This run uses the ASAP7 PDK with modified .lib files. The gates' delay, capacitance and power values were changed, so the results differ from those of the original ASAP7. The other PDK files (.lef, .gds, wire RC) are unchanged.

<file path="config.mk">
export PLATFORM = asap7
export DESIGN_NAME = log_series_unit
export DESIGN_NICKNAME = d
export VERILOG_FILES = /design/src/rtl/log_series_pkg.sv /design/src/rtl/log_series_unit_coef.sv /design/src/rtl/log_series_unit.sv
export SDC_FILE = /design/constraint.sdc
export NUM_CORES = 1
export LEC_CHECK = 0
export ABC_AREA = 1
export BUFFER_PORTS_ARGS = -buffer_cell BUFx2_ASAP7_75t_R
export CAP_MARGIN = 0
export CORE_ASPECT_RATIO = 0.7
export CORE_UTILIZATION = 69
export CORNER = TC
export DETAILED_ROUTE_END_ITERATION = 12
export PLACE_DENSITY = 0.93
export SETUP_SLACK_MARGIN = 2.0
export SLEW_MARGIN = 40
export SYNTH_ARGS = -nofsm -noshare
export SYNTH_HDL_FRONTEND = slang
export SYNTH_HIERARCHICAL = 1
export SYNTH_MINIMUM_KEEP_SIZE = 0
export SYNTH_SLANG_ARGS = --single-unit
export TC_NLDM_LIB_FILES = /design/modified/asap7sc7p5t_AO_RVT_TT_nldm_211120.lib /design/modified/asap7sc7p5t_INVBUF_RVT_TT_nldm_220122.lib /design/modified/asap7sc7p5t_OA_RVT_TT_nldm_211120.lib /design/modified/asap7sc7p5t_SIMPLE_RVT_TT_nldm_211120.lib /design/modified/asap7sc7p5t_SEQ_RVT_TT_nldm_220123.lib
</file>
<file path="constraint.sdc">
# times in ps, capacitances in fF
create_clock -name clk -period 2610 [get_ports clk]
set_input_delay 391.5 -clock clk [delete_from_list [all_inputs] [get_ports clk]]
set_output_delay 391.5 -clock clk [all_outputs]
set_load 3 [all_outputs]
</file>
<file path="src/rtl/log_series_pkg.sv">
// Shared types and constants for the ln(1+x) series evaluator.
package log_series_pkg;

  typedef enum logic [1:0] {
    S_IDLE = 2'd0,
    S_TERM = 2'd1,
    S_POW  = 2'd2,
    S_DONE = 2'd3
  } state_t;

  localparam int Q_FRAC = 8;

  // round(256/n) for n = 1..15; entry 0 holds c_1.
  localparam logic [15:0] COEF_TABLE [0:14] = '{
    16'd256, 16'd128, 16'd85, 16'd64, 16'd51, 16'd43, 16'd37, 16'd32,
    16'd28,  16'd26,  16'd23, 16'd21, 16'd20, 16'd18, 16'd17
  };

endpackage

</file>
<file path="src/rtl/log_series_unit_coef.sv">
// Combinational 4-bit term index to 8-bit series coefficient lookup.
module coef_lut_8_bit
  import log_series_pkg::*;
(
  input  logic [3:0] i_n,
  output logic [7:0] o_coef
);

  // c_1 = 256 wraps to 0 here; the caller substitutes 0x0100 for n == 1.
  always_comb begin
    o_coef = 8'd0;
    if (i_n != 4'd0) begin
      o_coef = COEF_TABLE[i_n - 4'd1][7:0];
    end else begin
      o_coef = 8'd0;
    end
  end

endmodule

</file>
<file path="src/rtl/log_series_unit.sv">
// Sequential Q8.8 ln(1+x) evaluator: alternating Taylor series over one shared
// 16x16 multiplier, with a done pulse, range error flag and threshold compare.
module log_series_unit
  import log_series_pkg::*;
#(
  parameter int N_TERMS = 8
) (
  input  logic        clk,
  input  logic        rst,
  input  logic        start,
  input  logic [15:0] inX,
  input  logic [7:0]  inY,
  output logic [15:0] out,
  output logic        busy,
  output logic        done,
  output logic        err,
  output logic        gt
);

  localparam logic [3:0] N_LAST = 4'(N_TERMS);

  state_t      r_state;
  logic [15:0] r_x;
  logic [15:0] r_p;
  logic [15:0] r_acc;
  logic [3:0]  r_n;
  logic [15:0] r_result;
  logic        r_err;
  logic        r_busy;
  logic        r_done;

  logic [7:0]  w_lut;
  logic [15:0] w_coef;
  logic [15:0] w_mul_b;
  logic [31:0] w_prod;
  logic [15:0] w_prod_q;

  coef_lut_8_bit u_coef (
    .i_n    (r_n),
    .o_coef (w_lut)
  );

  // Single multiplier: p times c_n while in TERM, p times x while in POW.
  assign w_coef   = (r_n == 4'd1) ? 16'h0100 : {8'h00, w_lut};
  assign w_mul_b  = (r_state == S_POW) ? r_x : w_coef;
  assign w_prod   = r_p * w_mul_b;
  assign w_prod_q = 16'(w_prod >> Q_FRAC);

  // Control FSM and datapath registers.
  always_ff @(posedge clk) begin
    if (!rst) begin
      r_state  <= S_IDLE;
      r_x      <= 16'h0000;
      r_p      <= 16'h0000;
      r_acc    <= 16'h0000;
      r_n      <= 4'd0;
      r_result <= 16'h0000;
      r_err    <= 1'b0;
      r_busy   <= 1'b0;
      r_done   <= 1'b0;
    end else begin
      case (r_state)
        S_IDLE: begin
          r_done <= 1'b0;
          if (start) begin
            r_busy <= 1'b1;
            if (inX[15:8] != 8'h00) begin
              r_err   <= 1'b1;
              r_done  <= 1'b1;
              r_state <= S_DONE;
            end else begin
              r_x     <= inX;
              r_p     <= inX;
              r_acc   <= 16'h0000;
              r_n     <= 4'd1;
              r_err   <= 1'b0;
              r_state <= S_TERM;
            end
          end else begin
            r_busy <= 1'b0;
          end
        end
        S_TERM: begin
          if (r_n[0]) begin
            r_acc <= r_acc + w_prod_q;
          end else begin
            r_acc <= r_acc - w_prod_q;
          end
          r_state <= S_POW;
        end
        S_POW: begin
          r_p <= w_prod_q;
          if (r_n == N_LAST) begin
            r_result <= r_acc;
            r_done   <= 1'b1;
            r_state  <= S_DONE;
          end else begin
            r_n     <= r_n + 4'd1;
            r_state <= S_TERM;
          end
        end
        S_DONE: begin
          r_done  <= 1'b0;
          r_busy  <= 1'b0;
          r_state <= S_IDLE;
        end
        default: begin
          r_done  <= 1'b0;
          r_busy  <= 1'b0;
          r_state <= S_IDLE;
        end
      endcase
    end
  end

  assign out  = r_result;
  assign busy = r_busy;
  assign done = r_done;
  assign err  = r_err;
  assign gt   = (inY > r_result[7:0]);

endmodule

</file>
<file path="asap7_excerpts/config.mk">
# Excerpt of asap7/config.mk
# The design's config.mk overrides what is set with ?=.
export DONT_USE_CELLS          = *x1p*_ASAP7* *xp*_ASAP7*
export DONT_USE_CELLS          += SDF* ICG*
export IO_PLACER_H             ?= M4
export IO_PLACER_V             ?= M5
export PLACE_DENSITY ?= 0.60
export MIN_ROUTING_LAYER       ?= M2
export MIN_CLK_ROUTING_LAYER   ?= M4
export MAX_ROUTING_LAYER       ?= M7
</file>
<file path="asap7_excerpts/tech.lef">
# Excerpt of asap7/lef/asap7_tech_1x_201209.lef
LAYER M1
  TYPE ROUTING ;
  DIRECTION VERTICAL ;
  PITCH 0.036 ;
  WIDTH 0.018 ;
END M1
LAYER M2
  TYPE ROUTING ;
  DIRECTION HORIZONTAL ;
  WIDTH 0.018 ;
  PITCH 0.045 0.036 ;
END M2
LAYER M3
  TYPE ROUTING ;
  DIRECTION VERTICAL ;
  PITCH 0.036 ;
  WIDTH 0.018 ;
END M3
LAYER M4
  TYPE ROUTING ;
  DIRECTION HORIZONTAL ;
  PITCH 0.048 ;
  WIDTH 0.024 ;
END M4
LAYER M5
  TYPE ROUTING ;
  DIRECTION VERTICAL ;
  PITCH 0.048 ;
  WIDTH 0.024 ;
END M5
LAYER M6
  TYPE ROUTING ;
  DIRECTION HORIZONTAL ;
  PITCH 0.064 ;
  WIDTH 0.032 ;
END M6
LAYER M7
  TYPE ROUTING ;
  DIRECTION VERTICAL ;
  PITCH 0.064 ;
  WIDTH 0.032 ;
  TYPE ROUTING ;
  DIRECTION VERTICAL ;
END M7
# Excerpt of asap7/lef/asap7sc7p5t_28_R_1x_220121a.lef
SITE asap7sc7p5t
  CLASS CORE ;
  SIZE 0.054 BY 0.270 ;
END asap7sc7p5t
</file>
<file path="asap7_excerpts/setRC.tcl">
# Excerpt of asap7/setRC.tcl
# kohm/um and fF/um, for estimates until the routed wires are extracted.
set_layer_rc -layer M2 -resistance 4.62311E-02 -capacitance 1.84542E-01
set_layer_rc -layer M3 -resistance 3.63251E-02 -capacitance 1.53955E-01
set_layer_rc -layer M4 -resistance 2.03083E-02 -capacitance 1.89434E-01
set_layer_rc -layer M5 -resistance 1.93005E-02 -capacitance 1.71593E-01
set_layer_rc -layer M6 -resistance 1.18619E-02 -capacitance 1.76146E-01
set_layer_rc -layer M7 -resistance 1.25311E-02 -capacitance 1.47030E-01
set_wire_rc -signal -resistance 3.23151E-02 -capacitance 1.73323E-01
set_wire_rc -clock -resistance 5.13971E-02 -capacitance 1.44549E-01
</file>
<file path="asap7_excerpts/modified/cells.lib">
/* modified .lib: these are not the original PDK's values */
/* An excerpt, not the whole library; the values are the modified ones that the flow read. It holds,
   for a selection of cell families, the type with the most instances after synthesis of the first
   run. It also covers part of the worst setup path after layout of the first run. Some of that
   path's arcs have their delay table, with only the index points near the path's slews and loads.
   Of an arc's conditions, only those that set its delay on the path are kept. The other tables are
   samples, cut to their first index points. Units and nominal conditions, the same in each file,
   are given once. Other cells, attributes and tables are omitted. */
/* /design/modified/asap7sc7p5t_AO_RVT_TT_nldm_211120.lib (modified) */
library (asap7sc7p5t_AO_RVT_TT_nldm_211120) {
  delay_model : table_lookup;
  capacitive_load_unit (1,ff);
  leakage_power_unit : "1pW";
  time_unit : "1ps";
  voltage_unit : "1V";
  nom_voltage : 0.7;
  lu_table_template (delay_template_7x7_x1) {
    variable_1 : input_net_transition;
    variable_2 : total_output_net_capacitance;
  }
  cell (AO21x1_ASAP7_75t_R) {
    area : 0.08748;
    leakage_power () {
      value : 178.36;
    }
    pin (Y) {
      direction : output;
      function : "(A1 * A2) + (B)";
      max_capacitance : 46.08;
    }
    pin (A1) {
      direction : input;
      capacitance : 0.550465;
    }
    pin (A2) {
      direction : input;
      capacitance : 0.56432;
    }
    pin (B) {
      direction : input;
      capacitance : 0.56503;
    }
  }
  cell (AO32x1_ASAP7_75t_R) {
    area : 0.11664;
    pin (Y) {
      direction : output;
      function : "(A1 * A2 * A3) + (B1 * B2)";
      max_capacitance : 46.08;
      timing () {
        related_pin : "B1";
        timing_sense : positive_unate;
        timing_type : combinational;
        when : "(A1 * A2 * !A3 * B2)";
        cell_fall (delay_template_7x7_x1) {
          index_1 ("5, 10, 20, 40");
          index_2 ("1.44, 2.88, 5.76");
          values ( \
            "49.2199, 58.1445, 73.8726", \
            "51.5967, 60.3678, 75.9839", \
            "56.0048, 64.9328, 80.6632", \
            "66.1651, 74.9571, 90.6934" \
          );
        }
      }
    }
    pin (A1) {
      direction : input;
      capacitance : 0.497375;
    }
    pin (A2) {
      direction : input;
      capacitance : 0.412703;
    }
    pin (A3) {
      direction : input;
      capacitance : 0.460674;
    }
    pin (B1) {
      direction : input;
      capacitance : 0.43862;
    }
    pin (B2) {
      direction : input;
      capacitance : 0.397122;
    }
  }
}
/* /design/modified/asap7sc7p5t_INVBUF_RVT_TT_nldm_220122.lib (modified) */
library (asap7sc7p5t_INVBUF_RVT_TT_nldm_211120) {
  lu_table_template (delay_template_7x7_x1) {
    variable_1 : input_net_transition;
    variable_2 : total_output_net_capacitance;
  }
  cell (BUFx2_ASAP7_75t_R) {
    area : 0.0729;
    leakage_power () {
      value : 222.374;
    }
    pin (Y) {
      direction : output;
      function : "A";
      max_capacitance : 92.16;
      timing () {
        related_pin : "A";
        timing_sense : positive_unate;
        timing_type : combinational;
        cell_rise (delay_template_7x7_x1) {
          index_1 ("5, 10");
          index_2 ("1.44, 2.88");
          values ( \
            "18.5102, 22.1343", \
            "20.4533, 24.0012" \
          );
        }
      }
    }
    pin (A) {
      direction : input;
      capacitance : 0.475508;
    }
  }
  cell (INVx1_ASAP7_75t_R) {
    area : 0.04374;
    leakage_power () {
      value : 65.4833;
    }
    pin (Y) {
      direction : output;
      function : "!A";
      max_capacitance : 46.08;
    }
    pin (A) {
      direction : input;
      capacitance : 0.570334;
    }
  }
  cell (INVx2_ASAP7_75t_R) {
    area : 0.05832;
    pin (Y) {
      direction : output;
      function : "!A";
      max_capacitance : 92.16;
      timing () {
        related_pin : "A";
        timing_sense : negative_unate;
        timing_type : combinational;
        cell_fall (delay_template_7x7_x1) {
          index_1 ("20, 40, 80, 160");
          index_2 ("1.44, 2.88");
          values ( \
            "11.1303, 15.0538", \
            "14.6158, 20.0387", \
            "19.0697, 26.5711", \
            "24.5838, 34.9593" \
          );
        }
      }
    }
    pin (A) {
      direction : input;
      capacitance : 1.09739;
    }
  }
}
/* /design/modified/asap7sc7p5t_OA_RVT_TT_nldm_211120.lib (modified) */
library (asap7sc7p5t_OA_RVT_TT_nldm_211120) {
  lu_table_template (delay_template_7x7_x1) {
    variable_1 : input_net_transition;
    variable_2 : total_output_net_capacitance;
  }
  cell (OA21x2_ASAP7_75t_R) {
    area : 0.10206;
    leakage_power () {
      value : 215.165;
    }
    pin (Y) {
      direction : output;
      function : "(A1 * B) + (A2 * B)";
      max_capacitance : 92.16;
      timing () {
        related_pin : "A1";
        timing_sense : positive_unate;
        timing_type : combinational;
        cell_rise (delay_template_7x7_x1) {
          index_1 ("5, 10");
          index_2 ("1.44, 2.88, 5.76");
          values ( \
            "31.7627, 37.3162, 46.9551", \
            "34.0529, 39.6026, 49.2296" \
          );
        }
      }
    }
    pin (A1) {
      direction : input;
      capacitance : 0.521403;
    }
    pin (A2) {
      direction : input;
      capacitance : 0.549798;
    }
    pin (B) {
      direction : input;
      capacitance : 0.538295;
    }
  }
}
/* /design/modified/asap7sc7p5t_SIMPLE_RVT_TT_nldm_211120.lib (modified) */
library (asap7sc7p5t_SIMPLE_RVT_TT_nldm_211120) {
  lu_table_template (delay_template_7x7_x1) {
    variable_1 : input_net_transition;
    variable_2 : total_output_net_capacitance;
  }
  power_lut_template (power_template_7x7_x1) {
    variable_1 : input_transition_time;
    variable_2 : total_output_net_capacitance;
  }
  cell (AND2x2_ASAP7_75t_R) {
    area : 0.08748;
    leakage_power () {
      value : 298.074;
    }
    pin (Y) {
      direction : output;
      function : "(A * B)";
      max_capacitance : 92.16;
    }
    pin (A) {
      direction : input;
      capacitance : 0.468826;
    }
    pin (B) {
      direction : input;
      capacitance : 0.510532;
    }
  }
  cell (AND2x4_ASAP7_75t_R) {
    area : 0.1458;
    pin (Y) {
      direction : output;
      function : "(A * B)";
      max_capacitance : 184.32;
      timing () {
        related_pin : "A";
        timing_sense : positive_unate;
        timing_type : combinational;
        cell_fall (delay_template_7x7_x1) {
          index_1 ("40, 80");
          index_2 ("2.88, 5.76");
          values ( \
            "44.9672, 49.4048", \
            "58.5741, 63.4844" \
          );
        }
      }
    }
    pin (A) {
      direction : input;
      capacitance : 0.992135;
    }
    pin (B) {
      direction : input;
      capacitance : 0.956824;
    }
  }
  cell (FAx1_ASAP7_75t_R) {
    area : 0.20412;
    leakage_power () {
      value : 271.602;
    }
    pin (CON) {
      direction : output;
      function : "(!A * !B) + (!A * !CI) + (!B * !CI)";
      max_capacitance : 46.08;
      internal_power () {
        related_pin : "CI";
        when : "(!A * B)";
        rise_power (power_template_7x7_x1) {
          index_1 ("5, 10, 20");
          index_2 ("0.72, 1.44");
          values ( \
            "0.299136, 0.300297", \
            "0.29702, 0.298042", \
            "0.290563, 0.293665" \
          );
        }
      }
    }
    pin (SN) {
      direction : output;
      function : "(A * B * !CI) + (A * !B * CI) + (!A * B * CI) + (!A * !B * !CI)";
      max_capacitance : 46.08;
      timing () {
        related_pin : "B";
        timing_sense : non_unate;
        timing_type : combinational;
        cell_fall (delay_template_7x7_x1) {
          index_1 ("20, 40");
          index_2 ("0.72, 1.44, 2.88");
          values ( \
            "37.0362, 49.5934, 73.8532", \
            "42.6266, 55.0019, 79.276" \
          );
        }
      }
    }
    pin (A) {
      direction : input;
      capacitance : 1.95485;
    }
    pin (B) {
      direction : input;
      capacitance : 2.13648;
    }
    pin (CI) {
      direction : input;
      capacitance : 1.59907;
    }
  }
  cell (NAND2x1_ASAP7_75t_R) {
    area : 0.08748;
    leakage_power () {
      value : 101.271;
    }
    pin (Y) {
      direction : output;
      function : "(!A) + (!B)";
      max_capacitance : 46.08;
      timing () {
        related_pin : "B";
        timing_sense : negative_unate;
        timing_type : combinational;
        cell_rise (delay_template_7x7_x1) {
          index_1 ("10, 20, 40");
          index_2 ("1.44, 2.88, 5.76");
          values ( \
            "13.3003, 19.2327, 30.8981", \
            "16.9477, 22.878, 34.4919", \
            "22.7374, 30.1851, 42.2344" \
          );
        }
      }
    }
    pin (A) {
      direction : input;
      capacitance : 1.0694;
    }
    pin (B) {
      direction : input;
      capacitance : 1.06956;
    }
  }
  cell (NOR2x1_ASAP7_75t_R) {
    area : 0.08748;
    leakage_power () {
      value : 89.4485;
    }
    pin (Y) {
      direction : output;
      function : "(!A * !B)";
      max_capacitance : 46.08;
      timing () {
        related_pin : "B";
        timing_sense : negative_unate;
        timing_type : combinational;
        cell_fall (delay_template_7x7_x1) {
          index_1 ("20, 40, 80, 160");
          index_2 ("0.72, 1.44, 2.88");
          values ( \
            "10.0466, 12.7573, 17.0856", \
            "13.1393, 16.834, 22.5357", \
            "17.362, 22.326, 30.1898", \
            "23.1987, 29.9722, 40.6709" \
          );
        }
      }
      internal_power () {
        related_pin : "B";
        rise_power (power_template_7x7_x1) {
          index_1 ("5, 10, 20");
          index_2 ("0.72, 1.44");
          values ( \
            "0.412827, 0.420917", \
            "0.399738, 0.412188", \
            "0.390752, 0.397386" \
          );
        }
      }
    }
    pin (A) {
      direction : input;
      capacitance : 1.07146;
    }
    pin (B) {
      direction : input;
      capacitance : 1.08838;
    }
  }
  cell (OR3x1_ASAP7_75t_R) {
    area : 0.08748;
    leakage_power () {
      value : 139.289;
    }
    pin (Y) {
      direction : output;
      function : "(A) + (B) + (C)";
      max_capacitance : 46.08;
      timing () {
        related_pin : "A";
        timing_sense : positive_unate;
        timing_type : combinational;
        cell_rise (delay_template_7x7_x1) {
          index_1 ("5, 10, 20");
          index_2 ("0.72, 1.44");
          values ( \
            "17.1631, 21.1108", \
            "19.3247, 23.265", \
            "23.0335, 26.9833" \
          );
        }
      }
    }
    pin (A) {
      direction : input;
      capacitance : 0.567849;
    }
    pin (B) {
      direction : input;
      capacitance : 0.53094;
    }
    pin (C) {
      direction : input;
      capacitance : 0.531214;
    }
  }
  cell (XOR2x1_ASAP7_75t_R) {
    area : 0.17496;
    pin (Y) {
      direction : output;
      function : "(A * !B) + (!A * B)";
      max_capacitance : 46.08;
      timing () {
        related_pin : "A";
        timing_sense : positive_unate;
        timing_type : combinational;
        when : "!B";
        cell_fall (delay_template_7x7_x1) {
          index_1 ("20, 40, 80, 160");
          index_2 ("1.44, 2.88");
          values ( \
            "37.7835, 42.1855", \
            "43.9432, 48.433", \
            "53.1561, 57.8597", \
            "66.5098, 71.5423" \
          );
        }
      }
    }
    pin (A) {
      direction : input;
      capacitance : 1.8228;
    }
    pin (B) {
      direction : input;
      capacitance : 1.8271;
    }
  }
  cell (XOR2x2_ASAP7_75t_R) {
    area : 0.16038;
    leakage_power () {
      value : 265.617;
    }
    pin (Y) {
      direction : output;
      function : "(A * !B) + (!A * B)";
      max_capacitance : 92.16;
    }
    pin (A) {
      direction : input;
      capacitance : 1.105;
    }
    pin (B) {
      direction : input;
      capacitance : 1.16644;
    }
  }
}
/* /design/modified/asap7sc7p5t_SEQ_RVT_TT_nldm_220123.lib (modified) */
library (asap7sc7p5t_SEQ_RVT_TT_nldm_220123) {
  lu_table_template (delay_template_7x7) {
    variable_1 : input_net_transition;
    variable_2 : total_output_net_capacitance;
  }
  power_lut_template (passive_power_template_7x1) {
    variable_1 : input_transition_time;
  }
  cell (DFFHQNx1_ASAP7_75t_R) {
    area : 0.2916;
    leakage_power () {
      value : 335.416;
    }
    pin (QN) {
      direction : output;
      function : "IQN";
      max_capacitance : 46.08;
      timing () {
        related_pin : "CLK";
        timing_sense : non_unate;
        timing_type : rising_edge;
        cell_fall (delay_template_7x7) {
          index_1 ("20, 40");
          index_2 ("11.52, 23.04");
          values ( \
            "115.451, 160.865", \
            "122.169, 167.571" \
          );
        }
      }
    }
    pin (CLK) {
      direction : input;
      capacitance : 0.52221;
      internal_power () {
        when : "(!D * !QN)";
        fall_power (passive_power_template_7x1) {
          index_1 ("5, 10, 20");
          values ( \
            "0.929616, 0.924056, 0.9145" \
          );
        }
      }
    }
    pin (D) {
      direction : input;
      capacitance : 0.614704;
    }
    ff (IQN,IQNN) {
      clocked_on : "CLK";
      next_state : "!D";
    }
  }
}
</file>
The following results are with the modified .lib, not the original.
# [Yosys cells after proc, flatten, opt, wreduce, memory -nomap -nowiden]
# Memories as Yosys holds them, arrays and structs flattened.
# Cells that the tools add are included.
[op_classes] magnitude_cmp=2 n_eq_ne=9 reduce_logical=14 addsub=4 muxes=26 bitwise=2 mul=1
[ops] cell="$mux W16" count=6
[ops] cell="$pmux W16 S2" count=2
[ops] cell="$mul A16 B16 Y24" count=1
[ops] cell="$mux W8" count=3
[ops] cell="$add A16 B16 Y16" count=1
[ops] cell="$sub A16 B16 Y16" count=1
[ops] cell="$mux W4" count=3
[ops] cell="$mux W9" count=1
[ops] cell="$reduce_and A3 Y1" count=3
[ops] cell="$gt A8 B8 Y1" count=1
[ops] cell="$pmux W2 S4" count=1
[ops] cell="$pmux W4 S2" count=1
[ops] cell="$reduce_bool A8 Y1" count=1
[ops] cell="$mux W2" count=3
[ops] cell="$ne A2 B2 Y1 const B" count=3
[ops] cell="$reduce_and A2 Y1" count=3
[ops] cell="$reduce_bool A2 Y1" count=3
[ops] cell="$ge A5 B5 Y1 const B" count=1
[ops] cell="$not A4 Y5" count=1
[ops] cell="$add A4 B1 Y4 const B" count=1
[ops] cell="$eq A2 B2 Y1 const B" count=2
[ops] cell="$eq A4 B1 Y1 const B" count=1
[ops] cell="$eq A4 B4 Y1 const B" count=1
[ops] cell="$mux W1" count=4
[ops] cell="other kinds (10)" count=10
[word_totals] out_inout_bits=20 word_cells=68 regBits=73 memories=1 romBits=256
[mem_list] name="(no name shown)" depth=16 word_bits=16 rd=1 rd_ports_with_merged_regs=0 write_ports=0 line_no="log_series_unit_coef.sv:13" text="o_coef = COEF_TABLE[i_n - 4'd1][7:0];"

# [Longest topological paths before layout]
# Gate-level depths: netlist of the first run.
[logic_depth] word_depth=12 mapped_depth=55 depth_no_buf=51

# [Hierarchy]
# The synthesis of the first run kept the hierarchy.
[by_module_without_submodules] module="log_series_unit" area_per_inst_um2=182.469 cells_each=1679 instances=1
[by_module_without_submodules] module="coef_lut_8_bit" area_per_inst_um2=4.010 cells_each=38 instances=1

# [Least setup slack after synthesis of the first run]
# OpenSTA, ideal clock, no wires.
[synth_path] kind="register to register" startpoint="register r_n[0]" endpoint="register r_acc[12]" arrival_time_ps=1435.9 setup_slack_ps=1149.7 stages_incl_launch_ff=46 n_path_buf=5 t_required_ps=2585.6 cell_sequence="DFFHQNx1 > BUFx6f > INVx4 > BUFx3 > BUFx2 > BUFx2 > NOR2x2 > XOR2x1 > AND2x4 > AO32x1 > INVx1 > BUFx2 > NOR2x1 > FAx1 > INVx1 > FAx1 > INVx1 > FAx1 > (+10 left out) > NOR2x2 > XOR2x2 > NOR2x1 > NAND2x1 > NOR3x1 > NOR2x2 > NOR3x2 > NOR3x1 > INVx1 > NAND2x1 > INVx2 > NAND2x1 > NOR2x1 > NOR2x1 > NOR2x1 > NOR2x1 > AOI21x1 > NOR2x1"
[synth_via] elab_chain_len=12 word_cells_on_any_way=15 classes_between="add/sub (3); mul (1); eq/ne (1); mux (7); bitwise (1); reduce/logical (1); memory (1)"
[synth_lines] element="start: declaration" line_no="log_series_unit.sv:26" text="logic [3:0] r_n;"
[synth_lines] element="start signal: assignment" line_no="log_series_unit.sv:98" text="r_n <= r_n + 4'd1;"
[synth_lines] element="$sub A4 B1 Y4" line_no="log_series_unit_coef.sv:13"
[synth_lines] element="$not A4 Y5 (not written as such)" line_no="log_series_unit_coef.sv:13"
[synth_lines] element="$mem_v2 Z16 W16"
[synth_lines] element="$mux W8 (not written as such) (2 in a row)" line_no="log_series_unit_coef.sv:13"
[synth_lines] element="$mux W8 *" line_no="log_series_unit_coef.sv:12" text="if (i_n != 4'd0) begin"
[synth_lines] element="via w_lut[5]" line_no="log_series_unit.sv:32" text="logic [7:0] w_lut;"
[synth_lines] element="$mux W9 *" line_no="log_series_unit.sv:44" text="assign w_coef = (r_n == 4'd1) ? 16'h0100 : {8'h00, w_lut};"
[synth_lines] element="$mux W16 *" line_no="log_series_unit.sv:45" text="assign w_mul_b = (r_state == S_POW) ? r_x : w_coef;"
[synth_lines] element="$mul A16 B16 Y24 *" line_no="log_series_unit.sv:46" text="assign w_prod = r_p * w_mul_b;"
[synth_lines] element="$sub A16 B16 Y16 or $add A16 B16 Y16 (tied branches)" line_no="log_series_unit.sv:87, log_series_unit.sv:85"
[synth_lines] element="$mux W16 *" line_no="log_series_unit.sv:84" text="if (r_n[0]) begin"
[synth_lines] element="$pmux W16 S2 *" line_no="log_series_unit.sv:62" text="case (r_state)"
[synth_lines] element="end signal: assignment" line_no="log_series_unit.sv:85" text="r_acc <= r_acc + w_prod_q;"
[synth_lines] element="end signal: assignment" line_no="log_series_unit.sv:87" text="r_acc <= r_acc - w_prod_q;"
[synth_lines] element="end: declaration" line_no="log_series_unit.sv:25" text="logic [15:0] r_acc;"
# The timed path passes the listed nets; every way through them passes the cells marked *. The select of a mux whose other input is x is not followed.
# A chain may end at the register's enable or synchronous reset.

# [Worst setup path after layout of the first run]
# Same ends and word-level chain as after synthesis.

# [Use of the excerpt's cells after synthesis of the first run]
[synth_cell_usage] cell_type="NOR2x1" count=387 total_area_um2=33.855
[synth_cell_usage] cell_type="INVx1" count=378 total_area_um2=16.534
[synth_cell_usage] cell_type="FAx1" count=165 total_area_um2=33.680
[synth_cell_usage] cell_type="AND2x2" count=91 total_area_um2=7.961
[synth_cell_usage] cell_type="DFFHQNx1" count=73 total_area_um2=21.287
[synth_cell_usage] cell_type="NAND2x1" count=73 total_area_um2=6.386
[synth_cell_usage] cell_type="OA21x2" count=70 total_area_um2=7.144
[synth_cell_usage] cell_type="XOR2x2" count=68 total_area_um2=10.906
[synth_cell_usage] cell_type="BUFx2" count=59 total_area_um2=4.301
[synth_cell_usage] cell_type="AO21x1" count=31 total_area_um2=2.712
[synth_cell_usage] cell_type="AO32x1" count=13 total_area_um2=1.516
[synth_cell_usage] cell_type="OR3x1" count=11 total_area_um2=0.962
[synth_cell_usage] cell_type="INVx2" count=11 total_area_um2=0.642
[synth_cell_usage] cell_type="XOR2x1" count=1 total_area_um2=0.175
[synth_cell_usage] cell_type="AND2x4" count=1 total_area_um2=0.146
[synth_cell_usage] cell_type="other types (27)" count=285 total_area_um2=38.272
[synth_cell_usage] cell_type="all cells" count=1717 total_area_um2=186.478

# [Slew, load and delay along the final worst setup path of the first run]
# With extracted wires. A load is pins plus wire; the timer also models wire resistance, so a delay can differ from the table's value at that load.
[layout_launch] kind="register to register" launch_clk_at_ps=72.0
[layout_arcs] cell_type="DFFHQNx1" arc="CLK to QN" edge_in_out="rise to fall" wire_delay_in_ps=0.0 in_slew_ps=29.6 load_fF=11.85 arc_delay_ps=119.0
[layout_arcs] cell_type="INVx4" arc="A to Y" edge_in_out="fall to rise" wire_delay_in_ps=2.3 in_slew_ps=114.6 load_fF=47.78 arc_delay_ps=102.2
[layout_arcs] cell_type="NOR2x2" arc="B to Y" edge_in_out="rise to fall" wire_delay_in_ps=11.0 in_slew_ps=155.5 load_fF=7.30 arc_delay_ps=44.2
[layout_arcs] cell_type="XOR2x1" arc="A to Y" edge_in_out="fall to fall" wire_delay_in_ps=0.7 in_slew_ps=51.8 load_fF=2.51 arc_delay_ps=50.0
[layout_arcs] cell_type="AND2x4" arc="A to Y" edge_in_out="fall to fall" wire_delay_in_ps=0.1 in_slew_ps=43.4 load_fF=0.59 arc_delay_ps=42.6
[layout_arcs] cell_type="AO32x1" arc="B1 to Y" edge_in_out="fall to fall" wire_delay_in_ps=0.0 in_slew_ps=10.3 load_fF=2.61 arc_delay_ps=58.6
[layout_arcs] cell_type="INVx2" arc="A to Y" edge_in_out="fall to rise" wire_delay_in_ps=0.5 in_slew_ps=40.6 load_fF=20.78 arc_delay_ps=62.0
[layout_arcs] cell_type="NOR2x1" arc="B to Y" edge_in_out="rise to fall" wire_delay_in_ps=8.3 in_slew_ps=122.5 load_fF=1.68 arc_delay_ps=27.9
[layout_arcs] cell_type="FAx1" arc="CI to SN" edge_in_out="fall to fall" wire_delay_in_ps=0.1 in_slew_ps=36.8 load_fF=0.76 arc_delay_ps=42.3
[layout_arcs] cell_type="INVx1" arc="A to Y" edge_in_out="fall to rise" wire_delay_in_ps=0.1 in_slew_ps=26.1 load_fF=2.17 arc_delay_ps=23.3
[layout_arcs] cell_type="FAx1" arc="B to SN" edge_in_out="rise to fall" wire_delay_in_ps=0.1 in_slew_ps=29.5 load_fF=0.97 arc_delay_ps=43.9
[layout_arcs] cell_type="INVx1" arc="A to Y" edge_in_out="fall to rise" wire_delay_in_ps=0.1 in_slew_ps=30.5 load_fF=2.47 arc_delay_ps=26.5
[layout_arcs] cell_type="(+17 left out)"
[layout_arcs] cell_type="NOR3x2" arc="A to Y" edge_in_out="rise to fall" wire_delay_in_ps=1.0 in_slew_ps=48.7 load_fF=3.75 arc_delay_ps=21.4
[layout_arcs] cell_type="NOR3x1" arc="A to Y" edge_in_out="fall to rise" wire_delay_in_ps=0.1 in_slew_ps=24.3 load_fF=1.89 arc_delay_ps=16.5
[layout_arcs] cell_type="INVx1" arc="A to Y" edge_in_out="rise to fall" wire_delay_in_ps=0.1 in_slew_ps=26.4 load_fF=1.30 arc_delay_ps=16.3
[layout_arcs] cell_type="NAND2x1" arc="A to Y" edge_in_out="fall to rise" wire_delay_in_ps=0.2 in_slew_ps=17.8 load_fF=4.05 arc_delay_ps=28.5
[layout_arcs] cell_type="INVx2" arc="A to Y" edge_in_out="rise to fall" wire_delay_in_ps=0.4 in_slew_ps=44.4 load_fF=1.15 arc_delay_ps=13.9
[layout_arcs] cell_type="NAND2x1" arc="B to Y" edge_in_out="fall to rise" wire_delay_in_ps=0.1 in_slew_ps=15.1 load_fF=2.77 arc_delay_ps=20.5
[layout_arcs] cell_type="NOR2x1" arc="B to Y" edge_in_out="rise to fall" wire_delay_in_ps=0.2 in_slew_ps=34.4 load_fF=1.16 arc_delay_ps=14.3
[layout_arcs] cell_type="NOR2x1" arc="B to Y" edge_in_out="fall to rise" wire_delay_in_ps=0.1 in_slew_ps=16.5 load_fF=2.47 arc_delay_ps=16.1
[layout_arcs] cell_type="NOR2x1" arc="B to Y" edge_in_out="rise to fall" wire_delay_in_ps=0.3 in_slew_ps=23.4 load_fF=1.17 arc_delay_ps=12.3
[layout_arcs] cell_type="NOR2x1" arc="B to Y" edge_in_out="fall to rise" wire_delay_in_ps=0.1 in_slew_ps=13.2 load_fF=1.29 arc_delay_ps=11.2
[layout_arcs] cell_type="AOI21x1" arc="A2 to Y" edge_in_out="rise to fall" wire_delay_in_ps=0.2 in_slew_ps=22.5 load_fF=1.47 arc_delay_ps=21.6
[layout_arcs] cell_type="NOR2x1" arc="B to Y" edge_in_out="fall to rise" wire_delay_in_ps=0.2 in_slew_ps=25.8 load_fF=0.67 arc_delay_ps=11.2
[layout_capture] arrival_time_ps=1602.3 t_required_ps=2666.4 setup_slack_ps=1064.1

The following results are with the modified .lib, not the original.
==> impl_results.md, run 1 <==
- Reg2reg end: r_acc[12]$_SDFFE_PN0P_
- CTS H-tree depth: 3
- Die Y: 15.8 um
- CP startpoint: r_n[0]$_SDFFE_PN0P_
- Core area: 265 um^2
- Proportion of layout cells with a drive suffix above 1: 22.8%
- Ys Warns: 33
- CP Class: flip-flop to flip-flop
- # Post-CTS Setup Buffers: 0
- Leak pwr: 246 nW
- Crit start category: flip-flop
- R2R depth: 40
- Power share of the clock group: 27.2%
- Worst vdd ir: 0.000463 V
- CTS tree: done
- Setup-failing EPs final: 0
- Net count, final: 1903
- Combinational share of power: 34.4%
- Synth Instances: 1717
- Switching power share of the total: 31.2%
- Detailed Route WL: 3750 um
- Pin count of the biggest net entering global routing: 63
- Worst hold path class: flip-flop to flip-flop
- Vias/cell: 7.24
- Seq/Total Area, Yosys: 11.4%
- M2 WL: 1250 um
- First drt pass iteration count: 4
- WP data arrival: 1602 ps
- Async set or reset register ratio after synthesis: 0%
- Hold Startpoint: r_x[8]$_SDFFE_PN0P_
- CTS Buf Count: 9
- Final Hold Viols: 0
- Main synth FF type: DFFHQNx1
- CP Capture Type: flip-flop
- Total die area: 341 um^2
- Post-route DRC: 0
- Synthesized area: 186 um^2
- Internal: 0.105 mW
- Post-CTS resize count: 0
- Unrepaired setup endpoints after global routing: false
- Total number of vias: 13100
- Antenna cells: 0
- Rows: 50
- Io pins: 47
- Post-layout min period: 1546 ps
- M3 Wirelength: 1940 um
- Synthesized Nets: 1909
- Sequential power share: 38.5%
- Final ANT Viol Nets: 0
- Port-buffer cells: 46
- Power Density: 805 nW/um^2
- GP Congestion: 0.597
- Gr ovfl total: 0
- Detail Placement HPWL: 2990 um
- CTS Hold Bufs: 0
- M4 wire length: 492 um
- Slew margin rel.: 42.8%
- Final Cycle Share: 59.2%
- Slowest-stage cell, CP: DFFHQNx1
- Total Routing Usage GR: 13.9%
- R2R Setup Slk: 1064 ps
- Synth cell types: 42
- Run status: completed
- Hold Path Cell Cnt: 2
- Fin. max-slew vios: 0
- Avg Inst Size Synth: 0.109 um^2
- CTS root buf: BUFx4
- WL/cell: 2.07 um
- FMAX: 647 MHz
- Fin Setup TNS: 0 ps
- Worst-path clk slew: 32 ps
- Num Clock Sinks: 73
- Drt first-iter violations: 317
- Clock Tree Buf Depth: 2
- Maxcap violations: 0
- Worst Path Max Fanout: 34
- FF-to-FF Start: r_n[0]$_SDFFE_PN0P_
- Worst Path Required: 2666 ps
- Worst Max-Slew Pin Slew: 183 ps
- Die X-Extent: 21.6 um
- Fin Clk Skew: 6.16 ps
- CP most frequent cell: NOR2x1
- Crit-path max cell delay: 119 ps
- Initial Util: 70.5%
- #FFs+latches synth: 73
- Hold endpoint: r_x[8]$_SDFFE_PN0P_
- Sw Pwr: 0.0478 mW
- Synth-to-layout area growth: 2.17%
- Worst skew pair latency: 74 ps
- Number of global-route vias before repair: 12900
- Global-route wire length before repair: 6150 um
- Final Util: 72.0%
[power groups by stage]
stage	registers [mW]	clock network (mW)	logic (mW)
after floorplan	0.0595	0	0.0500
after global placement	0.0613	0	0.0500
after detailed placement	0.0614	0	0.0508
after CTS	0.0590	0.0415	0.0511
after global routing	0.0591	0.0427	0.0543
final	0.0590	0.0417	0.0527
[synthesized netlist by cell type, types with 2 or more instances]
master / count / area, um^2
AND2x2: 91 / 7.96
AND3x1: 60 / 5.25
AO21x1: 31 / 2.71
AO221x1: 3 / 0.437
AO32x1: 13 / 1.52
AOI211x1: 2 / 0.350
AOI21x1: 10 / 1.17
AOI22x1: 12 / 1.75
BUFx2: 59 / 4.30
BUFx3: 2 / 0.175
BUFx6f: 8 / 1.17
DFFHQNx1: 73 / 21.3
FAx1: 165 / 33.7
INVx1: 378 / 16.5
INVx2: 11 / 0.642
INVx3: 2 / 0.146
INVx4: 2 / 0.175
MAJx2: 4 / 0.525
NAND2x1: 73 / 6.39
NAND2x2: 5 / 0.729
NAND3x1: 5 / 0.802
NOR2x1: 387 / 33.9
NOR2x2: 35 / 5.10
NOR3x1: 90 / 14.4
NOR3x2: 2 / 0.583
OA211x2: 8 / 0.933
OA21x2: 70 / 7.14
OA22x2: 2 / 0.292
OAI21x1: 7 / 0.816
OR2x2: 3 / 0.262
OR3x1: 11 / 0.962
OR4x1: 4 / 0.408
OR5x1: 2 / 0.233
XNOR2x2: 12 / 1.92
XOR2x2: 68 / 10.9
[metrics by stage]
| step | hold WS (ps) | setup slack [ps] | instance area (um^2) | power [mW] | std cells |
|---|---|---|---|---|---|
| floorplan | 79.1 | 1150 | 186 | 0.109 | 1717 |
| global placement | 81.9 | 1094 | 187 | 0.111 | 1796 |
| detailed placement | 83.4 | 1101 | 188 | 0.112 | 1798 |
| CTS | 83.5 | 1093 | 190 | 0.152 | 1814 |
| global route | 84.5 | 1023 | 191 | 0.156 | 1816 |
| finish | 83.7 | 1064 | 191 | 0.153 | 1816 |
[cell families after synthesis]
kind of cell,after synthesis,synth area share [%]
AOI/OAI and AO/OA,160,9.33
xor gates and xnor gates,81,6.97
adders and majority gates,169,18.3
buffers and inverters,463,12.5
DFF,73,11.4
and+or+nand+nor,771,41.5
[registers in the layout (all words and copies together) (netlist names)]
register	count
busy	1
done	1
err	1
out	16
r_acc	16
r_n	4
r_p	16
r_state	2
r_x	16
[critical path: cells and delay by family (launching register included)]
family / cells / cell delay (ps)
flip-flops: 1 / 119
AND/OR/NAND/NOR: 19 / 460
buffers and inverters: 9 / 316
AO/OA/AOI/OAI: 4 / 219
XOR/XNOR: 2 / 113
adder cells (fa/ha/maj): 6 / 272
[how the worst max path moves through the flow]
stage	endpoint	slack [ps]	cells past startpoint
finish	r_acc[12]$_SDFFE_PN0P_	1064	40
global route	r_acc[12]$_SDFFE_PN0P_	1023	40
detailed placement	r_acc[12]$_SDFFE_PN0P_	1101	40
CTS	r_acc[12]$_SDFFE_PN0P_	1093	40
floorplan	r_acc[12]$_SDFFE_PN0P_	1150	45
global placement	r_acc[15]$_SDFFE_PN0P_	1094	40
[layer usage]
layer  share of wire, %  track usage, %  up-vias
M1                    -               -     4755
M2                   33            32.8     7295
M3                   52            30.1     1005
M4                   13            2.29       84
M5                  1.8            1.85        2
M6                0.080               0        0
M7                    0               0        -
[final cells by class]
type	instances	area, um^2
clock buffer	11	1.79
timing repair buffer	52	4.40
sequential	73	21.3
inverter	394	17.7
clock inverter	5	0.481
multi-input combinational	1181	142
fill	1178	74.1
tap	100	2.92
[placed cells by master, fill, tap and decap left out, types with 8 or more instances in the layout]
cell        n
AND3x1     60
XOR2x2     68
FAx1      165
INVx2      17
DFFHQNx1   73
OR3x1      11
OA21x2     70
AND2x2     91
BUFx2      46
BUFx4       9
AO21x1     31
OA211x2     8
AOI22x1    12
NOR3x1     90
XNOR2x2    12
AOI21x1    10
NOR2x1    387
NAND2x1    73
INVx1     372
AO32x1     13
NOR2x2     35
(Power assumes the default switching activity.)
==> inputs of run 2 (changes only) <==
--- a/config.mk
+++ b/config.mk
@@ -9,10 +9,10 @@
 export BUFFER_PORTS_ARGS = -buffer_cell BUFx2_ASAP7_75t_R
 export CAP_MARGIN = 0
 export CORE_ASPECT_RATIO = 0.7
-export CORE_UTILIZATION = 69
+export CORE_UTILIZATION = 58
 export CORNER = TC
 export DETAILED_ROUTE_END_ITERATION = 12
-export PLACE_DENSITY = 0.93
+export PLACE_DENSITY = 0.84
 export SETUP_SLACK_MARGIN = 2.0
 export SLEW_MARGIN = 40
 export SYNTH_ARGS = -nofsm -noshare
==> constraint.sdc (replaced) <==
# times in ps, capacitances in fF
create_clock -name clk -period 1250 [get_ports clk]
set_input_delay 187.5 -clock clk [delete_from_list [all_inputs] [get_ports clk]]
set_output_delay 187.5 -clock clk [all_outputs]
set_load 3 [all_outputs]
The following results are with the modified .lib, not the original.
==> impl_results.md, run 2 (same netlist as run 1, synthesis figures left out) <==
- Io pins: 47
- Most common cell after layout, fill and taps aside: NOR2x1
- Drt first-iter violations: 281
- Net count, final: 2077
- Worst Path Required: 1294 ps
- Gr ovfl total: 0
- Final Util: 66.1%
- Detail Placement HPWL: 3140 um
- Worst hold path class: flip-flop to flip-flop
- Power Density: 1840 nW/um^2
- Total die area: 398 um^2
- CP Class: flip-flop to flip-flop
- Initial Util: 58.7%
- Leak pwr: 313 nW
- Number of global-route vias before repair: 12900
- Antenna cells: 0
- Setup-failing EPs final: 7
- Proportion of layout cells with a drive suffix above 1: 32.1%
- CP most frequent cell: NOR2x1
- Global-route wire length before repair: 6290 um
- CP Capture Type: flip-flop
- Rows: 55
- CTS tree: done
- Num Clock Sinks: 73
- Worst Path Max Fanout: 6
- Clock Tree Buf Depth: 2
- CTS Hold Bufs: 0
- Die X-Extent: 23.4 um
- Run status: complete, but fails checks
- Synth-to-layout area growth: 12.5%
- Worst Max-Slew Pin Slew: 194 ps
- Failing checks: negative setup slack
- Final Cycle Share: 102%
- Worst vdd ir: 0.00161 V
- CTS Buf Count: 9
- CP delay by family, top: simple AND/OR/NAND/NOR gates
- Die Y: 17.0 um
- Post-layout min period: 1271 ps
- Worst-path clk slew: 20 ps
- First drt pass iteration count: 4
- Total number of vias: 14300
- WL/cell: 2.14 um
- Total Routing Usage GR: 12.1%
- Vias/cell: 7.14
- Detailed Route WL: 4280 um
- Final Hold Slack: 82.3 ps
- Worst skew pair latency: 61 ps
- WP data arrival: 1315 ps
- GP Congestion: 0.612
- FMAX: 787 MHz
- Port-buffer cells: 46
- Maxcap violations: 0
- Post-route DRC: 0
- Buf/Inv on CP: 7
- Fin Clk Skew: 4.37 ps
- Slowest-stage cell, CP: DFFHQNx1
- Unrepaired setup endpoints after global routing: true
- Crit-path max cell delay: 71 ps
- CTS H-tree depth: 3
- Core area: 318 um^2
- Final WS setup: -21.2 ps
- Most frequent cells in the layout: 367 x NOR2x1, 361 x INVx1, 165 x FAx1
- Final Hold Viols: 0
- CTS root buf: BUFx8
- Final ANT Viol Nets: 0
- Pin count of the biggest net entering global routing: 49
- Crit start category: flip-flop
- Slew margin rel.: 39.5%
- Filler cells: 1361
- Fin. max-slew vios: 0
run 2: worst min-delay path, stage by stage (launching register included):
cell	delay (ps)
DFFHQNx1	58
INVx1	15
AND3x1	26
run 2: path summary, 6_finish.rpt:
check | slack [ps] | cells past startpoint | endpoint | from
min reg2reg | 82 | 2 | r_x[8]$_SDFFE_PN0P_ | r_x[8]$_SDFFE_PN0P_
min | 82 | 2 | r_x[8]$_SDFFE_PN0P_ | r_x[8]$_SDFFE_PN0P_
max reg2reg | -21 | 41 | r_acc[10]$_SDFFE_PN0P_ | r_n[2]$_SDFFE_PN0P_
max | -21 | 41 | r_acc[10]$_SDFFE_PN0P_ | r_n[2]$_SDFFE_PN0P_
run 2: power breakdown:
| group | internal (mW) | leakage [nW] | switching [mW] |
|---|---|---|---|
| clock network | 0.0939 | 7.63 | 0.0303 |
| logic | 0.0676 | 281 | 0.0729 |
| registers | 0.118 | 23.5 | 0.00247 |
run 2: per-layer routing:
layer | wire length [um] | GRT usage (%) | vias up | share of wire [%]
M7 | 0 | 0 | - | 0
M6 | 1 | 0 | 0 | 0.023
M5 | 73 | 1.44 | 6 | 1.7
M4 | 662 | 3.21 | 98 | 15
M3 | 2210 | 25.0 | 1198 | 52
M2 | 1330 | 29.1 | 7860 | 31
M1 | - | - | 5101 | -
run 2: layout make-up:
cell class / count / area [um^2] / area share (%)
clock buffers: 13 / 3.03 / 1.45
clock inverters: 2 / 0.190 / 0.0904
inverters: 394 / 17.9 / 8.54
multi-input cells: 1181 / 144 / 68.5
flip-flops and latches: 73 / 21.3 / 10.2
well taps: 110 / 3.21 / 1.53
repair buffers: 226 / 20.5 / 9.77
run 2: what timing repair did:
item	4_1_cts	5_1_grt
setup endpoints to repair	7	10
setup buffers	15	93
pin swaps	19	139
hold endpoints to repair	0	0
resized for setup	11	46
run 2: per-stage QoR:
step / cells / power, mW / setup TNS, ps / setup WS [ps] / area (um^2)
after global placement: 1875 / 0.241 / -14.7 / -6.31 / 194
after floorplan: 1717 / 0.232 / -330 / -52.4 / 188
after global routing: 1999 / 0.391 / -391 / -52.0 / 210
after CTS: 1907 / 0.364 / 0 / 2.28 / 199
final: 1999 / 0.386 / -92.8 / -21.2 / 210
after detailed placement: 1877 / 0.243 / -144 / -31.2 / 194
==> inputs of run 3 (changes only) <==
--- a/config.mk
+++ b/config.mk
@@ -17,7 +17,5 @@
 export SLEW_MARGIN = 40
 export SYNTH_ARGS = -nofsm -noshare
 export SYNTH_HDL_FRONTEND = slang
-export SYNTH_HIERARCHICAL = 1
-export SYNTH_MINIMUM_KEEP_SIZE = 0
 export SYNTH_SLANG_ARGS = --single-unit
 export TC_NLDM_LIB_FILES = /design/modified/asap7sc7p5t_AO_RVT_TT_nldm_211120.lib /design/modified/asap7sc7p5t_INVBUF_RVT_TT_nldm_220122.lib /design/modified/asap7sc7p5t_OA_RVT_TT_nldm_211120.lib /design/modified/asap7sc7p5t_SIMPLE_RVT_TT_nldm_211120.lib /design/modified/asap7sc7p5t_SEQ_RVT_TT_nldm_220123.lib
==> constraint.sdc (replaced) <==
# times in ps, capacitances in fF
create_clock -name clk -period 1250 [get_ports clk]
set_input_delay 62.5 -clock clk [delete_from_list [all_inputs] [get_ports clk]]
set_output_delay 62.5 -clock clk [all_outputs]
set_load 3 [all_outputs]
The following results are with the modified .lib, not the original.
==> impl_results.md, run 3 <==
- Run status: complete, but fails checks
- Failing checks: negative setup slack
- Worst Path Required: 1315 ps
- Cell taking the most area after synthesis: FAx1
- Most common cell in the synthesized netlist: INVx1
- Total Routing Usage GR: 12.3%
- Slowest-stage cell, CP: DFFHQNx1
- Async set or reset register ratio after synthesis: 0%
- Final Util: 66.4%
- Leak pwr: 297 nW
- Gr ovfl total: 0
- Main synth FF type: DFFHQNx1
- FMAX: 758 MHz
- Total die area: 379 um^2
- Ys Warns: 1
- Detail Placement HPWL: 3140 um
- CTS tree: done
- Synth Instances: 1638
- Worst vdd ir: 0.00120 V
- Avg Inst Size Synth: 0.108 um^2
- Pre-CTS setup slack: -52.0 ps
- Fin. max-slew vios: 0
- Worst Max-Slew Pin Slew: 169 ps
- Detailed Route WL: 3800 um
- Global-route wire length before repair: 6170 um
- Io pins: 47
- Initial Util: 59.4%
- Final WS setup: -69.7 ps
- WL/cell: 1.97 um
- Port-buffer cells: 46
- Synth area leaders: FAx1 19%, NOR2x1 17%, DFFHQNx1 12%
- WP data arrival: 1384 ps
- Total number of vias: 13300
- Num Clock Sinks: 73
- Unrepaired setup endpoints after global routing: true
- Worst setup path endpoint: r_acc[14]$_SDFFE_PN0P_
- CTS H-tree depth: 3
- Synth cell types: 41
- Final Hold Viols: 0
- Net count, final: 2007
- Proportion of layout cells with a drive suffix above 1: 31.6%
- Setup-failing EPs final: 8
- Fin Clk Skew: 4.73 ps
- Rows: 53
- Most frequent cells in the layout: 370 x INVx1, 335 x NOR2x1, 184 x BUFx3
- Worst-path clk slew: 28 ps
- Filler cells: 1377
- CP Capture Type: flip-flop
- Maxcap violations: 0
- Final instance area: 197 um^2
- Worst skew pair latency: 71 ps
- CTS Buf Count: 9
- Crit start category: flip-flop
- Pin count of the biggest net entering global routing: 49
- Vias/cell: 6.93
- Final Cycle Share: 106%
- Seq/Total Area, Yosys: 12.1%
- R2R depth: 46
- Synthesized area: 177 um^2
- Synth-to-layout area growth: 11.8%
- Final ANT Viol Nets: 0
- Antenna cells: 0
- Die Y: 16.6 um
- FF-to-FF Start: r_n[1]$_SDFFE_PN0P_
- Slew margin rel.: 47.3%
- Clock Tree Buf Depth: 2
- Post-layout min period: 1320 ps
- Placed Area: 193 um^2
- Power Density: 2050 nW/um^2
- CTS root buf: BUFx4
- Drt first-iter violations: 230
- GP Congestion: 0.623
- Worst Path Max Fanout: 5
- Worst hold path class: primary input to flip-flop
- Reg2reg end: r_acc[14]$_SDFFE_PN0P_
- First drt pass iteration count: 4
- R2R Setup Slk: -70 ps
- #FFs+latches synth: 73
- Synthesized Nets: 1830
- Die X-Extent: 22.9 um
- Share of the synthesized area in the top cell type: 19.1%
- Crit-path max cell delay: 79 ps
- CP Class: flip-flop to flip-flop
- Post-route DRC: 0
- Number of global-route vias before repair: 12900
- CP startpoint: r_n[1]$_SDFFE_PN0P_
- Commonest cells post-synth: 377 x INVx1, 338 x NOR2x1, 165 x FAx1
- Core area: 298 um^2
- Most common cell after layout, fill and taps aside: INVx1
- CP most frequent cell: NOR2x1
run 3: logic make-up after synthesis:
logic type	count (synthesis)	synth area share [%]
DFF	73	12.1
adders and majority gates	171	19.5
AOI/OAI and AO/OA	150	9.33
and+or+nand+nor	691	38.1
xor gates and xnor gates	82	7.46
buffers and inverters	471	13.5
run 3: what timing repair did:
action | 4_1_cts | 5_1_grt
hold buffers | 0 | 0
pin swaps | 12 | 28
setup endpoints to repair | 8 | 10
resized for setup | 7 | 5
setup buffers | 15 | 10
run 3: report_power, final:
| group | internal [mW] | leakage (nW) | switching, mW |
|---|---|---|---|
| Sequential | 0.122 | 23.5 | 0.00610 |
| Combinational | 0.113 | 271 | 0.103 |
| Clock | 0.0334 | 2.78 | 0.0265 |
| Total | 0.268 | 297 | 0.136 |
run 3: metrics by stage:
stage,cells,hold slack [ps],TNS [ps],power [mW]
6_report,1925,24.5,-424,0.404
5_1_grt,1925,19.7,-843,0.413
4_1_cts,1915,23.1,-173,0.398
3_5_place_dp,1886,74.5,-269,0.339
3_3_place_gp,1886,73.2,-58.3,0.336
2_1_floorplan,1638,71.6,-278,0.289
run 3: area by class of cell:
type | count | area [um^2] | share of cell area [%]
clock buffers | 12 | 1.24 | 0.628
repair buffers | 250 | 22.6 | 11.4
clock inverters | 3 | 0.248 | 0.126
well taps | 106 | 3.09 | 1.57
flip-flops and latches | 73 | 21.3 | 10.8
multi-input cells | 1094 | 132 | 66.7
inverters | 387 | 17.3 | 8.74
run 3: worst max-delay path: cells and delay by family, from the launching register on:
family                   cells  cell delay (ps)
flip-flops                   1               79
buffers and inverters       10              229
adder cells (fa/ha/maj)      8              299
AND/OR/NAND/NOR             21              382
AO/OA/AOI/OAI                5              212
XOR/XNOR                     2              103
run 3: worst min path at each step:
stage	from	slack, ps	endpoint	cells after the start
6_report	inX[7]	24	r_x[7]$_SDFFE_PN0P_	2
5_1_grt	inX[7]	20	r_x[7]$_SDFFE_PN0P_	2
4_1_cts	inX[7]	23	r_x[7]$_SDFFE_PN0P_	2
3_5_place_dp	r_x[3]$_SDFFE_PN0P_	74	r_x[3]$_SDFFE_PN0P_	1
3_3_place_gp	r_x[0]$_SDFFE_PN0P_	73	r_x[0]$_SDFFE_PN0P_	1
2_1_floorplan	r_x[0]$_SDFFE_PN0P_	72	r_x[0]$_SDFFE_PN0P_	1
run 3: routing by layer:
metal | part of all wire (%) | up-vias | wire length (um) | track usage [%]
M1 | - | 4840 | - | -
M2 | 31 | 7277 | 1190 | 28.9
M3 | 50 | 1111 | 1890 | 25.5
M4 | 16 | 120 | 612 | 3.34
M5 | 2.6 | 0 | 100 | 2.05
M6 | 0 | 0 | 0 | 0
M7 | 0 | - | 0 | 0
